**src/rtl/inst_fetch.sv**
```systemverilog
// ---------------------------------------------------------------------------
// inst_fetch
//
// Instruction fetch stage feeding the decoder. Owns the program counter,
// issues word reads to instruction memory on a request/grant bus whose
// responses come back in issue order, and buffers returned words in a small
// prefetch FIFO. The FIFO head is offered to decode as {inst, inst_pc} with a
// valid/ready handshake. A jump_flag pulse flushes everything buffered,
// drops responses still in flight, and restarts fetch at jump_target.
//
// Parameters
//   RESET_PC     first fetch address after reset
//   DEPTH        prefetch FIFO entries (power of two, >= 2)
//
// Ports
//   clk          clock, rising edge
//   rst          asynchronous active-high reset
//   jump_flag    single-cycle redirect request
//   jump_target  redirect PC; bits [1:0] are ignored
//   imem_req     fetch request (held until granted)
//   imem_addr    word-aligned fetch address
//   imem_gnt     request accepted when imem_req && imem_gnt
//   imem_rvalid  response valid (in order, >= 1 cycle after grant)
//   imem_rdata   returned instruction word
//   inst_valid   FIFO head valid
//   inst         head instruction, 0 when !inst_valid
//   inst_pc      head PC, 0 when !inst_valid
//   inst_ready   decode accepts head when inst_valid && inst_ready
// ---------------------------------------------------------------------------
module inst_fetch #(
    parameter logic [31:0] RESET_PC = 32'h0000_0000,
    parameter int          DEPTH    = 2
) (
    input  logic        clk,
    input  logic        rst,
    input  logic        jump_flag,
    input  logic [31:0] jump_target,
    output logic        imem_req,
    output logic [31:0] imem_addr,
    input  logic        imem_gnt,
    input  logic        imem_rvalid,
    input  logic [31:0] imem_rdata,
    output logic        inst_valid,
    output logic [31:0] inst,
    output logic [31:0] inst_pc,
    input  logic        inst_ready
);

    // Pointer width and a counter width that can hold 0..DEPTH inclusive.
    localparam int PW = $clog2(DEPTH);
    localparam int CW = $clog2(DEPTH) + 1;

    typedef struct packed {
        logic [31:0] word;
        logic [31:0] pc;
    } entry_t;

    entry_t         fifo [DEPTH];
    logic [PW-1:0]  rd_ptr;
    logic [PW-1:0]  wr_ptr;
    logic [CW-1:0]  count;
    logic [CW-1:0]  outstanding;
    logic [CW-1:0]  discard;
    logic [31:0]    fetch_pc;
    logic [31:0]    resp_pc;

    logic           pop;
    logic           grant;
    logic           resp;
    logic           push;
    logic [CW:0]    credit;
    logic [31:0]    jump_pc;

    // Low target bits are dropped by design; keep lint quiet about them.
    logic unused_jump_lsbs;
    assign unused_jump_lsbs = &{1'b0, jump_target[1:0]};

    assign jump_pc    = {jump_target[31:2], 2'b00};
    assign inst_valid = (count != '0);

    // A pop in the redirect cycle is meaningless: the whole FIFO is flushed.
    assign pop = inst_valid && inst_ready && !jump_flag;

    // Credit check: every granted word already owns a FIFO slot, so the
    // FIFO cannot overflow. The pop term lets a slot freed this cycle be
    // reused immediately, which is what keeps DEPTH=2 at full rate.
    assign credit   = {1'b0, count} + {1'b0, outstanding} - {{CW{1'b0}}, pop};
    assign imem_req = !rst && !jump_flag && (credit < (CW+1)'(DEPTH));

    assign imem_addr = fetch_pc;
    assign grant     = imem_req && imem_gnt;

    // A response with nothing outstanding is a protocol error; it is ignored
    // so the counters never underflow.
    assign resp = imem_rvalid && (outstanding != '0);

    // Stale responses (discard > 0) are dropped; anything arriving in the
    // redirect cycle would be flushed anyway, so it is not written.
    assign push = resp && (discard == '0) && !jump_flag;

    // Outputs are forced to zero when the head is empty so decode never sees
    // leftover words from flushed entries.
    assign inst    = inst_valid ? fifo[rd_ptr].word : 32'h0;
    assign inst_pc = inst_valid ? fifo[rd_ptr].pc   : 32'h0;

    // -----------------------------------------------------------------------
    // Control state
    // -----------------------------------------------------------------------
    always_ff @(posedge clk or posedge rst) begin
        if (rst) begin
            fetch_pc    <= RESET_PC;
            resp_pc     <= RESET_PC;
            outstanding <= '0;
            discard     <= '0;
            count       <= '0;
            rd_ptr      <= '0;
            wr_ptr      <= '0;
        end else begin
            // Grants and responses are counted in both branches; grant is
            // impossible during a redirect because imem_req is forced low.
            outstanding <= outstanding + CW'(grant) - CW'(resp);

            if (jump_flag) begin
                fetch_pc <= jump_pc;
                resp_pc  <= jump_pc;
                count    <= '0;
                rd_ptr   <= '0;
                wr_ptr   <= '0;
                // Everything still in flight after this cycle belongs to the
                // old path and must be dropped when it returns.
                discard  <= outstanding - CW'(resp);
            end else begin
                if (grant) begin
                    fetch_pc <= fetch_pc + 32'd4;
                end
                if (resp && (discard != '0)) begin
                    discard <= discard - CW'(1);
                end
                if (push) begin
                    wr_ptr  <= wr_ptr + PW'(1);
                    resp_pc <= resp_pc + 32'd4;
                end
                if (pop) begin
                    rd_ptr <= rd_ptr + PW'(1);
                end
                count <= count + CW'(push) - CW'(pop);
            end
        end
    end

    // -----------------------------------------------------------------------
    // FIFO storage: payload only, no reset needed since count gates reads.
    // -----------------------------------------------------------------------
    always_ff @(posedge clk) begin
        if (push) begin
            fifo[wr_ptr] <= '{word: imem_rdata, pc: resp_pc};
        end
    end

endmodule

```
**config.mk**
```make
export PLATFORM = ihp-sg13g2
export DESIGN_NAME = inst_fetch
export DESIGN_NICKNAME = d
export VERILOG_FILES = /design/src/rtl/inst_fetch.sv
export SDC_FILE = /design/constraint.sdc
export NUM_CORES = 1
export LEC_CHECK = 0
export BUFFER_PORTS_ARGS = -buffer_cell sg13g2_buf_2
export CAP_MARGIN = 20
export CORE_MARGIN = 20
export CORE_UTILIZATION = 39
export CTS_BUF_LIST = sg13g2_buf_4
export CTS_CLUSTER_DIAMETER = 50
export DETAILED_ROUTE_END_ITERATION = 10
export PLACE_DENSITY = 0.57
export SLEW_MARGIN = 40
export SYNTH_ARGS = -nofsm -noshare
export SYNTH_HDL_FRONTEND = slang
export SYNTH_SLANG_ARGS = --single-unit
```
**constraint.sdc**
```tcl
create_clock -name clk -period 2.2 [get_ports clk]
set_input_delay 0.44 -clock clk [delete_from_list [all_inputs] [get_ports clk]]
set_output_delay 0.44 -clock clk [all_outputs]
set_load 0.005 [all_outputs]
```
* Word level (Yosys, flattened, before mapping)
Memories as Yosys holds them, arrays and structs flattened.
Cells that the tools add are included.
** Operators by class
- $add $sub $neg :: 12
- Muxes and demuxes :: 15
- Reductions and logical operators :: 19
- Order comparisons :: 1
** Operator list (number)
- 32-bit two-way mux :: 6
- 32-bit by 3-bit adder with 32-bit output, second input constant :: 2
- 2-bit nonzero test :: 7
- 1-bit logical AND :: 9
- 1-bit two-way mux :: 6
- 2-bit two-way mux :: 3
- 2-bit by 1-bit subtractor with 2-bit output :: 3
- 2-bit by 1-bit adder with 2-bit output :: 2
- 2-bit by 2-bit adder with 3-bit output :: 1
- 3-bit by 2-bit less-than comparator with 1-bit output, second input constant :: 1
- 3-bit by 1-bit subtractor with 3-bit output :: 1
- 1-bit adder, second input constant :: 2
- 1-bit logical NOT :: 2
- 2-bit logical NOT :: 1
- 2-bit by 1-bit subtractor with 2-bit output, second input constant :: 1
** Storage, ports and cells
- Flip-flop bits (word level) :: 72
- Output and inout port bits :: 98
- Memories :: 1
- Bits in writable memories :: 128
** Memory list
- fifo :: words 2, width 64, read ports 1, clocked after Yosys merged registers in 0, wr ports 1, RTL line 58 : entry_t fifo [DEPTH];

* Longest topological paths before layout
Gate-level depths: netlist (run 1).
- Depth after elaboration :: 9
- Depth in mapped cells :: 9
- Gate-level depth less buffers :: 7

* Worst setup path after synthesis (run 1)
OpenSTA, ideal clock, no wires.
- Kind :: input-to-output
- Start :: in inst_ready
- End :: out imem_req
- Buffers on the path :: 1
- Arrival :: 1134 ps
- Slack :: 626 ps
- Stages :: 6
- Path through :: buf_8 nor2b_2 mux2_1 a22oi_1 or3_1 inv_1
** On the way
- Cells in the longest elaborated chain, start to end :: 5
** Ends and longest elaborated chain
- from (decl) :: RTL line 46 : input logic inst_ready
- 1-bit logical AND (2 in a row) :: RTL line 82 : assign pop = inst_valid && inst_ready && !jump_flag;
- 3-bit by 1-bit subtractor with 3-bit output :: RTL line 87 : assign credit = {1'b0, count} + {1'b0, outstanding} - {{CW{1'b0}}, pop};
- 3-bit by 2-bit less-than comparator with 1-bit output :: RTL line 88 : assign imem_req = !rst && !jump_flag && (credit < (CW+1)'(DEPTH));
- 1-bit logical AND :: RTL line 88
- to (decl) :: RTL line 38 : output logic imem_req,
Every way passes these cells.

* Final worst setup path (run 1)
- Start :: reg count[1]
- End :: out inst_valid
** On the way
- Cells in the longest elaborated chain, start to end :: 1
** Ends and longest elaborated chain
- from (decl) :: RTL line 61 : logic [CW-1:0] count;
- from (signal assigned) :: RTL line 146 : count <= count + CW'(push) - CW'(pop);
- 2-bit nonzero test :: RTL line 79 : assign inst_valid = (count != '0);
- to (decl) :: RTL line 43 : output logic inst_valid,
Every way passes these cells.

==> metrics.cfg, run 1 <==
[place]
gp_congestion = 0.535
port_buffers = 161
place.detailed.hpwl_mm = 27.2
dpl.cell_count = 1277

[layout]
num_antenna_cells = 0
areaGrowthSynthToFinish_pct = 18.0
final_cell_count_no_fill = 1326
final_layout_size_suffix_gt1_share_pct = 17.8
num-fill-cells = 2628
design.final.nets = 1398

[min_path]
holdCritPathClass = in2reg
holdCritStartpoint = imem_rvalid

[synth]
syn_avg_cell_area_um2 = 18.4
synth_seq_cells = 192
cell_variety_after_synth = 36
synth_top_cells_by_area = sg13g2_dfrbpq_1 (53%), sg13g2_mux2_1 (13%), sg13g2_nand2_1 (4.2%)
synth_top_area_share_pct = 52.9
synth_top_cell_by_area = sg13g2_dfrbpq_1
yosys_warnings = 1
synth-seq-area-share_pct = 52.9
syn_inst = 967
mappedNetlistArea_um2 = 17800

[global_route]
first_global_vias = 8188
grt_pass1_wl_mm = 54.3
largest_net_degree_at_the_start_of_global_routing = 17
antenna_found_initial = 0
grt-ovfl-total = 0
grt.total_usage_pct = 7.20

[detailed_routing]
route.layer.metal2.wl_mm = 17.3
number_of_drc_markers_after_the_initial_detailed_route_iteration = 302
wl_metal3_mm = 17.2
number_of_antenna_violating_nets_in_the_routed_design = 0
avgViaCountPerCell = 5.56
topRoutingLayerUsed = Metal4
metal4_wirelength_um = 324
vias = 7369
drt-pass1-iter-count = 4
post_drt_wl_per_cell_um = 26.3
routed_wirelength_mm = 34.8
drc = 0

[floorplan]
row_count = 55
tap-cell-count = 0
initial_utilization_pct = 40.1
boundaryPins = 168
floorplan.core_area_um2 = 44300
chipWidth_um = 254
die_height_um = 254
overall_die_area_um2 = 64300

[sta]
setup_viol_count_final = 0
final_hold_vio_count = 0
setup_repair_after_global_routing_missed_its_margin = no
finalWorstPathRequiredPeriod_ps = 2020
maxSlewHeadroom_pct = 80.4
post-route-period-util_pct = 91.8
final.setup.tns_ps = 0
fmax_ghz = 0.495
finalMaxSlewViolations = 0
worstMarginPinSlew_ps = 491
pins_over_their_fanout_limit = 1
fin_skew_ps = 8.51

[power]
leakagePower_nw = 1550
max-vdd-ir-drop_mv = 7.68
p_per_area_nw_per_um2 = 467

[critical_path]
crit_path_start_kind = flop
setup.worst_path.class = reg2out
critical_path.startpoint = count[1]
crit-reg2reg-launch = imem_addr[7]
worst_path_max_delay_cell = sg13g2_nor2_1
critical_path.max_fanout = 8
rrSetupSlack_ps = 410
worst_path_largest_cell_delay_ps = 410
worstPathBufferInverterCount = 3
worst-endpoint-required_ps = 1760
crit_path_end_kind = output pin
cp_data_arrival_time_ps = 1580
kind_of_cell_adding_the_most_delay_to_the_critical_path = buffers and inverters
worstPathCellList = nor2_1 > buf_1 > inv_1 > buf_2

[run_status]
failing_checks = max-fanout violations
status = complete, but fails checks

[clocking]
cts-buffers-inserted = 49
post_cts.resized_instances = 0
clk_transition_reported_paths_ps = 50
cts_max_path_buffers = 3
cts.root.buffer_cell = sg13g2_buf_4
hold_fix_buffers_cts = 0
cts_setup_buffers = 0
tritoncts_clock_tree = built
clk-insertion-delay-late_ps = 390
htreeDepth = 5
cts_sinks = 192

[job]
timing.max_cap.violations = 0

routing by layer:
layer,up-vias,track usage [%]
Metal1,4068,-
Metal2,3257,16.1
Metal3,44,13.0
Metal4,0,0
Metal5,-,0
worst paths after layout:
check                           endpoint  cells past startpoint
setup / recovery              inst_valid                      4
min in group asynchronous  imem_addr[15]                      2
setup reg to reg           imem_addr[18]                      7
hold reg to reg              fifo[1][33]                      1
max in group asynchronous    resp_pc[21]                      4
hold / removal                discard[1]                      2
cells in the final DEF, fill, tap and decap left out:
cell / n
sg13g2_a21oi_1: 82
sg13g2_o21ai_1: 40
sg13g2_inv_1: 26
sg13g2_tiehi: 124
sg13g2_buf_8: 4
sg13g2_nor4_1: 4
sg13g2_xor2_1: 15
sg13g2_a21o_1: 1
sg13g2_nand4_1: 21
sg13g2_or2_1: 3
sg13g2_dfrbpq_1: 192
sg13g2_tielo: 4
sg13g2_mux2_1: 130
sg13g2_nor3_1: 26
sg13g2_a221oi_1: 2
sg13g2_nand3_1: 45
sg13g2_or4_1: 1
sg13g2_nor2_1: 34
sg13g2_buf_2: 172
sg13g2_or3_1: 6
sg13g2_xnor2_1: 20
sg13g2_inv_4: 1
sg13g2_nor4_2: 7
sg13g2_buf_4: 49
sg13g2_and2_1: 12
sg13g2_a22oi_1: 9
sg13g2_nor3_2: 1
sg13g2_nor2b_2: 1
sg13g2_nor2b_1: 8
sg13g2_and4_1: 13
sg13g2_buf_1: 89
sg13g2_nand3b_1: 7
sg13g2_and3_1: 8
sg13g2_nand2b_1: 64
sg13g2_nor2_2: 1
sg13g2_nand2_1: 104
area by class of cell:
class	count	area, um2	area share [%]
inverter	27	152	0.726
timing repair buffer	265	2300	11.0
sequential	192	9410	44.8
tie	128	929	4.43
multi-input combinational	665	7480	35.7
clock buffer	49	711	3.39
cells by family after synthesis:
kind of cell / after synthesis / share of synthesized area [%]
simple gates: 366 / 18.9
flops: 192 / 52.9
compound gates: 134 / 7.01
mux: 130 / 13.3
buf+inv: 108 / 4.97
xor+xnor: 35 / 2.86
other cells: 2 / 0.0816
per-stage QoR:
| step | utilization [%] | total power [mW] | hold WS [ps] | area (um2) | setup slack, ps |
|---|---|---|---|---|---|
| after global routing | 47.4 | 10.3 | 169 | 21000 | 12.6 |
| after global placement | 45.7 | 8.21 | 309 | 20300 | 317 |
| after detailed placement | 45.7 | 8.24 | 310 | 20300 | 300 |
| after CTS | 47.4 | 9.90 | 190 | 21000 | 126 |
| after floorplan | - | 7.71 | 297 | 18700 | 364 |
| final | 47.4 | 9.81 | 217 | 21000 | 180 |
sequential cells by signal, indices dropped and copies added, names as in the netlist:
register and flops:
resp_pc 30, wr_ptr 1, outstanding 2, rd_ptr 1, count 2, fifo 124
discard 2, imem_addr 30
synthesized netlist by cell type:
cell and count:
sg13g2_mux2_1 130, sg13g2_buf_1 57, sg13g2_nand4_1 21, sg13g2_a21oi_1 82, sg13g2_nand3b_1 7, sg13g2_a22oi_1 9, sg13g2_dfrbpq_1 192, sg13g2_or4_1 1
sg13g2_tielo 1, sg13g2_o21ai_1 40, sg13g2_xor2_1 15, sg13g2_tiehi 1, sg13g2_a221oi_1 2, sg13g2_and2_1 12, sg13g2_xnor2_1 20, sg13g2_inv_1 26
sg13g2_nor2_2 1, sg13g2_buf_2 14, sg13g2_inv_4 1, sg13g2_or3_1 6, sg13g2_or2_1 3, sg13g2_buf_4 5, sg13g2_nor2b_2 1, sg13g2_nor4_1 4
sg13g2_nand2b_1 64, sg13g2_and3_1 8, sg13g2_nor3_1 26, sg13g2_nor4_2 7, sg13g2_nand2_1 104, sg13g2_and4_1 13, sg13g2_nor2_1 34, sg13g2_buf_8 5
sg13g2_a21o_1 1, sg13g2_nor2b_1 8, sg13g2_nor3_2 1, sg13g2_nand3_1 45
power breakdown:
part           total [mW]  switching, mW  internal (mW)
Combinational        1.53          0.627          0.902
Sequential           6.63          0.425           6.21
Clock                1.64          0.826          0.816
Total                9.81           1.88           7.93
Note: power is estimated with default switching activity, not from simulation.
==> run 2: changes to the inputs <==
CAP_MARGIN = not set   (was 20)
MAX_ROUTING_LAYER = Metal4   (was not set)
==> run 2 against run 1 <==
  * The flow still finishes with violations (max-fanout violations)
  * Via count up 0.53%
  * Die area is the same
  * Non-clock buffer count unchanged
  * Critical endpoint unchanged
  * Clock power is essentially flat
  * Design area stayed put
  * Flip-flop and latch count unchanged
  * Clock skew decreased by 0.59 ps
  * Hold slack about the same
  * Count of clock-buffer cells in the layout is the same
==> metrics.cfg, run 2 (synthesized netlist as in run 1, its figures left out) <==
[place]
dpl.cell_count = 1277
gp_congestion = 0.664
placed_area_um2 = 20300
place.detailed.hpwl_mm = 27.2
preCtsSetupSlack_ps = 300
port_buffers = 161

[clocking]
htreeDepth = 5
clk-insertion-delay-late_ps = 390
clk_transition_reported_paths_ps = 50
cts_max_path_buffers = 3
cts.root.buffer_cell = sg13g2_buf_4
hold_fix_buffers_cts = 0
cts-buffers-inserted = 49
cts_sinks = 192
tritoncts_clock_tree = built
post_cts.resized_instances = 0
cts_setup_buffers = 0

[floorplan]
boundaryPins = 168
row_count = 55
chipWidth_um = 254
floorplan.core_area_um2 = 44300
die_height_um = 254
overall_die_area_um2 = 64300
tap-cell-count = 0
initial_utilization_pct = 40.1

[global_route]
first_global_vias = 8259
grt-ovfl-total = 0
grt.total_usage_pct = 9.94
largest_net_degree_at_the_start_of_global_routing = 17
grt_pass1_wl_mm = 54.3
antenna_found_initial = 0

[layout]
most_frequent_cells_in_the_layout = sg13g2_dfrbpq_1 (192), sg13g2_buf_2 (172), sg13g2_mux2_1 (130), sg13g2_tiehi (124), sg13g2_nand2_1 (104)
design.final.nets = 1398
commonest_non_fill_non_tap_cell_in_the_layout = sg13g2_dfrbpq_1
largest_register_ff_count = 124
num_antenna_cells = 0
max_flop_register = fifo
final_layout_size_suffix_gt1_share_pct = 17.8
final_design_area_excluding_fillers_um2 = 21000
final_cell_count_no_fill = 1326
finish.utilization_pct = 47.4
areaGrowthSynthToFinish_pct = 18.0

[critical_path]
crit_path_start_kind = flop
worstSetupEndpoint = inst_valid
critical_path.startpoint = count[1]
crit-reg2reg-capture = imem_addr[18]
worst_path_max_delay_cell = sg13g2_nor2_1
rrSetupSlack_ps = 400
crit_path_end_kind = output pin
worst-endpoint-required_ps = 1760
worstPathCellList = nor2_1 > buf_1 > inv_1 > buf_2
setup.worst_path.class = reg2out
cp_data_arrival_time_ps = 1570
r2r.worst_path.cells = 7
worst_path_largest_cell_delay_ps = 420
crit-reg2reg-launch = imem_addr[7]
critical_path.max_fanout = 8

[detailed_routing]
drc = 0
avgViaCountPerCell = 5.59
number_of_antenna_violating_nets_in_the_routed_design = 0
routed_wirelength_mm = 34.8
drt-pass1-iter-count = 4
number_of_drc_markers_after_the_initial_detailed_route_iteration = 332
vias = 7408
post_drt_wl_per_cell_um = 26.2

[sta]
fin_skew_ps = 7.92
finalMaxSlewViolations = 0
final_hold_vio_count = 0
finalWorstPathRequiredPeriod_ps = 2010
maxSlewHeadroom_pct = 80.2
finalWorstSetupSlack_ps = 185
post-route-period-util_pct = 91.6
setup_repair_after_global_routing_missed_its_margin = no
pins_over_their_fanout_limit = 1
final.setup.tns_ps = 0
final_layout_worst_hold_slack_ps = 217
worstMarginPinSlew_ps = 496
setup_viol_count_final = 0
fmax_ghz = 0.496

[run_status]
status = complete, but fails checks
failing_checks = max-fanout violations

[power]
power_mw = 9.81
leakagePower_nw = 1550
max-vdd-ir-drop_mv = 7.69
p_per_area_nw_per_um2 = 467

[job]
timing.max_cap.violations = 0

[min_path]
holdCritPathClass = in2reg

[run 2: where the power goes]
part,internal [mW],switching (mW)
Combinational,0.902,0.626
Sequential,6.21,0.427
Clock,0.816,0.825
[run 2: worst min-delay path by stage]
stage / cells past startpoint / start / slack (ps) / endpoint
after floorplan: 2 / discard[1] / 300 / discard[1]
after global placement: 1 / fifo[0][58] / 310 / fifo[0][58]
after detailed placement: 1 / fifo[1][32] / 310 / fifo[1][32]
after CTS: 2 / imem_rvalid / 190 / discard[1]
after global routing: 2 / imem_rvalid / 170 / discard[1]
final: 2 / imem_rvalid / 220 / discard[1]
[run 2: layer usage]
layer   global-route usage, %  vias up  wire, um
Metal1                      -     4063         -
Metal2                   16.0     3290     17300
Metal3                   13.0       55     17300
Metal4                      0        0       161
Metal5                      -        -         0
[run 2: critical path: cells and delay by family (launching register included)]
family	cells	cell delay, ps
buf+inv	3	520
simple gates	1	420
flops	1	240
[run 2: area by class of cell]
cell class                 count  area [um2]
clock buffer                  49         711
fill                        2628       23300
inverter                      27         152
multi-input combinational    665        7480
sequential                   192        9410
tie                          128         929
timing repair buffer         265        2300
==> run 3: changes to the inputs <==
ABC_AREA = 1   (was not set)
PLACE_DENSITY = not set   (was 0.57)
clock period = 2 ns   (was 2.2 ns; I/O delays follow)
==> run 3 against run 2 <==
  * Sequential power grew 5.7%
  * Critical path depth rose by 14
  * Final cell count up 20%
  * First-iteration DRC count up 12%
  * Sequential share of layout area decreased by 0.49 points
  * Utilization increased by 2.4 points
  * Routed wire length grew 5.1%
  * Highest routed layer unchanged
  * Total power increased by 9.9%
  * The run ends with max-fanout violations, negative setup slack unresolved
  * Count of clock-buffer cells in the layout unchanged
==> metrics.cfg, run 3 <==
[synth]
mappedNetlistArea_um2 = 17100
netlist_top_cells_count = sg13g2_o21ai_1 (240), sg13g2_nand2_1 (210), sg13g2_dfrbpq_1 (192), sg13g2_inv_1 (175), sg13g2_a21oi_1 (99)
cell_variety_after_synth = 23
synth_seq_cells = 192
synth_top_area_share_pct = 55.0
synth-seq-area-share_pct = 55.0
syn_inst = 1136
synth_top_cells_by_area = sg13g2_dfrbpq_1 (55%), sg13g2_o21ai_1 (13%), sg13g2_nand2_1 (8.9%)
most_frequently_used_cell_type_in_the_post_synthesis_netlist = sg13g2_o21ai_1
syn_avg_cell_area_um2 = 15.1
synth_top_cell_by_area = sg13g2_dfrbpq_1
yosys_warnings = 1
yosys_most_used_dff = sg13g2_dfrbpq_1

[layout]
num-fill-cells = 2541
most_frequent_cells_in_the_layout = sg13g2_o21ai_1 (240), sg13g2_nand2_1 (204), sg13g2_dfrbpq_1 (187), sg13g2_buf_2 (185), sg13g2_inv_1 (173)
final_cell_count_no_fill = 1588
design.final.nets = 1658
commonest_non_fill_non_tap_cell_in_the_layout = sg13g2_o21ai_1
areaGrowthSynthToFinish_pct = 24.1
max_flop_register = fifo
num_antenna_cells = 0
final_layout_size_suffix_gt1_share_pct = 17.4
register_area_um2 = 9410
multiInputGateArea_um2 = 6270
largest_register_ff_count = 124

[power]
power_mw = 10.8
leakagePower_nw = 1430
p_per_area_nw_per_um2 = 508
max-vdd-ir-drop_mv = 7.96

[sta]
fmax_ghz = 0.452
final_hold_vio_count = 0
finalMaxSlewViolations = 0
setup_repair_after_global_routing_missed_its_margin = yes
finalWorstSetupSlack_ps = -214
maxSlewHeadroom_pct = 89.1
finalWorstPathRequiredPeriod_ps = 2210
post-route-period-util_pct = 111
worstMarginPinSlew_ps = 272
fin_skew_ps = 11.0
setup_viol_count_final = 10
pins_over_their_fanout_limit = 1

[detailed_routing]
drc = 0
routed_wirelength_mm = 36.6
number_of_drc_markers_after_the_initial_detailed_route_iteration = 373
post_drt_wl_per_cell_um = 23.0
number_of_antenna_violating_nets_in_the_routed_design = 0
drt-pass1-iter-count = 5
vias = 8407
avgViaCountPerCell = 5.29

[critical_path]
cp_data_arrival_time_ps = 2490
worst-endpoint-required_ps = 2280
critical_path.max_fanout = 3
crit_path_end_kind = flop
crit_path_start_kind = flop
setup.worst_path.class = reg2reg

[place]
place.detailed.hpwl_mm = 28.6
port_buffers = 161
dpl.cell_count = 1522
gp_congestion = 0.675
preCtsSetupSlack_ps = -124

[global_route]
largest_net_degree_at_the_start_of_global_routing = 17
antenna_found_initial = 0
first_global_vias = 8860
grt.total_usage_pct = 10.7
grt_pass1_wl_mm = 56.4
grt-ovfl-total = 0

[floorplan]
tap-cell-count = 0
floorplan.core_area_um2 = 42700
row_count = 54
die_height_um = 249
initial_utilization_pct = 40.1
chipWidth_um = 249
boundaryPins = 168
overall_die_area_um2 = 62200

[min_path]
holdCritPathClass = in2reg

[clocking]
cts_sinks = 192
cts-buffers-inserted = 49
cts.root.buffer_cell = sg13g2_buf_4
clk-insertion-delay-late_ps = 400
tritoncts_clock_tree = built
htreeDepth = 5
cts_max_path_buffers = 3
clk_transition_reported_paths_ps = 50

[run_status]
failing_checks = max-fanout violations, negative setup slack
status = complete, but fails checks

[job]
timing.max_cap.violations = 0

run 3: changes by cell type in the layout (fill, tap and decap cells not counted), moves of 21 or more:
cell,change
sg13g2_nor2_1,-21
sg13g2_nand2_1,+100
sg13g2_buf_1,+63
sg13g2_o21ai_1,+200
sg13g2_mux2_1,-130
sg13g2_nand2b_1,-56
sg13g2_nor3_1,-25
sg13g2_inv_1,+147
run 3: logic make-up after synthesis:
kind of cell	count (synthesis)	share of synthesized area [%]
flip-flops	192	55.0
XOR/XNOR	27	2.29
buffers and inverters	247	8.66
AO/OA/AOI/OAI	371	20.0
AND/OR/NAND/NOR	297	13.9
other	2	0.0848
run 3: routing by layer:
metal / routed length, um / vias to the layer above / part of all wire, % / global-route usage [%]
Metal5: 0 / - / 0 / -
Metal1: - / 4629 / - / -
Metal2: 18100 / 3685 / 49 / 17.6
Metal4: 796 / 0 / 2.2 / 0.0915
Metal3: 17700 / 93 / 48 / 13.5
run 3: path summary, 6_finish.rpt:
| kind | startpoint | endpoint | slack (ps) | cells after the start |
|---|---|---|---|---|
| hold reg to reg | fifo[1][22] | fifo[1][22] | 290 | 2 |
| setup / recovery | resp_pc[4] | resp_pc[31] | -210 | 18 |
| min in group asynchronous | rst | imem_addr[3] | 240 | 2 |
| hold / removal | imem_rdata[24] | fifo[1][56] | 190 | 3 |
| max in group asynchronous | rst | resp_pc[24] | 860 | 6 |
| setup reg to reg | resp_pc[4] | resp_pc[31] | -210 | 18 |
run 3: through the flow:
stage	instance area, um2	hold slack, ps	setup TNS, ps	util, %
floorplan	18100	268	-3560	-
global placement	20300	277	-393	47.6
detailed placement	20300	281	-690	47.6
CTS	21100	169	-626	49.5
global route	21200	146	-3550	49.7
finish	21200	191	-1160	49.7
run 3: report_power, final:
group          internal [mW]  switching [mW]  total, mW
sequential              6.63           0.387       7.02
combinational          0.778            1.15       1.93
clock                  0.901           0.931       1.83
run 3: worst max-delay path: stages (launching register included):
cell	delay [ps]
sg13g2_dfrbpq_1	190
sg13g2_nand3_1	110
sg13g2_nor2_2	70
sg13g2_nand4_1	160
sg13g2_nor3_2	120
sg13g2_nand4_1	120
sg13g2_buf_2	120
sg13g2_nor3_2	100
sg13g2_nand4_1	180
sg13g2_nor3_2	120
sg13g2_nand3_1	120
sg13g2_nor3_2	110
sg13g2_nand3_1	140
sg13g2_buf_1	110
sg13g2_nor3_2	110
sg13g2_nand2_2	80
sg13g2_nand2_2	40
sg13g2_nand3_1	60
sg13g2_nand2_1	40
run 3: timing repair:
action	CTS	global route
hold buffers	0	0
endpoints found under the setup margin	32	48
gates resized for setup	7	16
pin swaps	4	6
setup buffers	11	7
endpoints found under the hold margin	0	0
run 3: cell type report:
cell class                      instances  area share, %
Timing Repair Buffer                  347           13.8
Clock inverter                          2         0.0513
Inverter                              175           4.54
Tie cell                              128           4.37
Multi-Input combinational cell        695           29.5
Sequential cell                       192           44.3
Clock buffer                           49           3.35
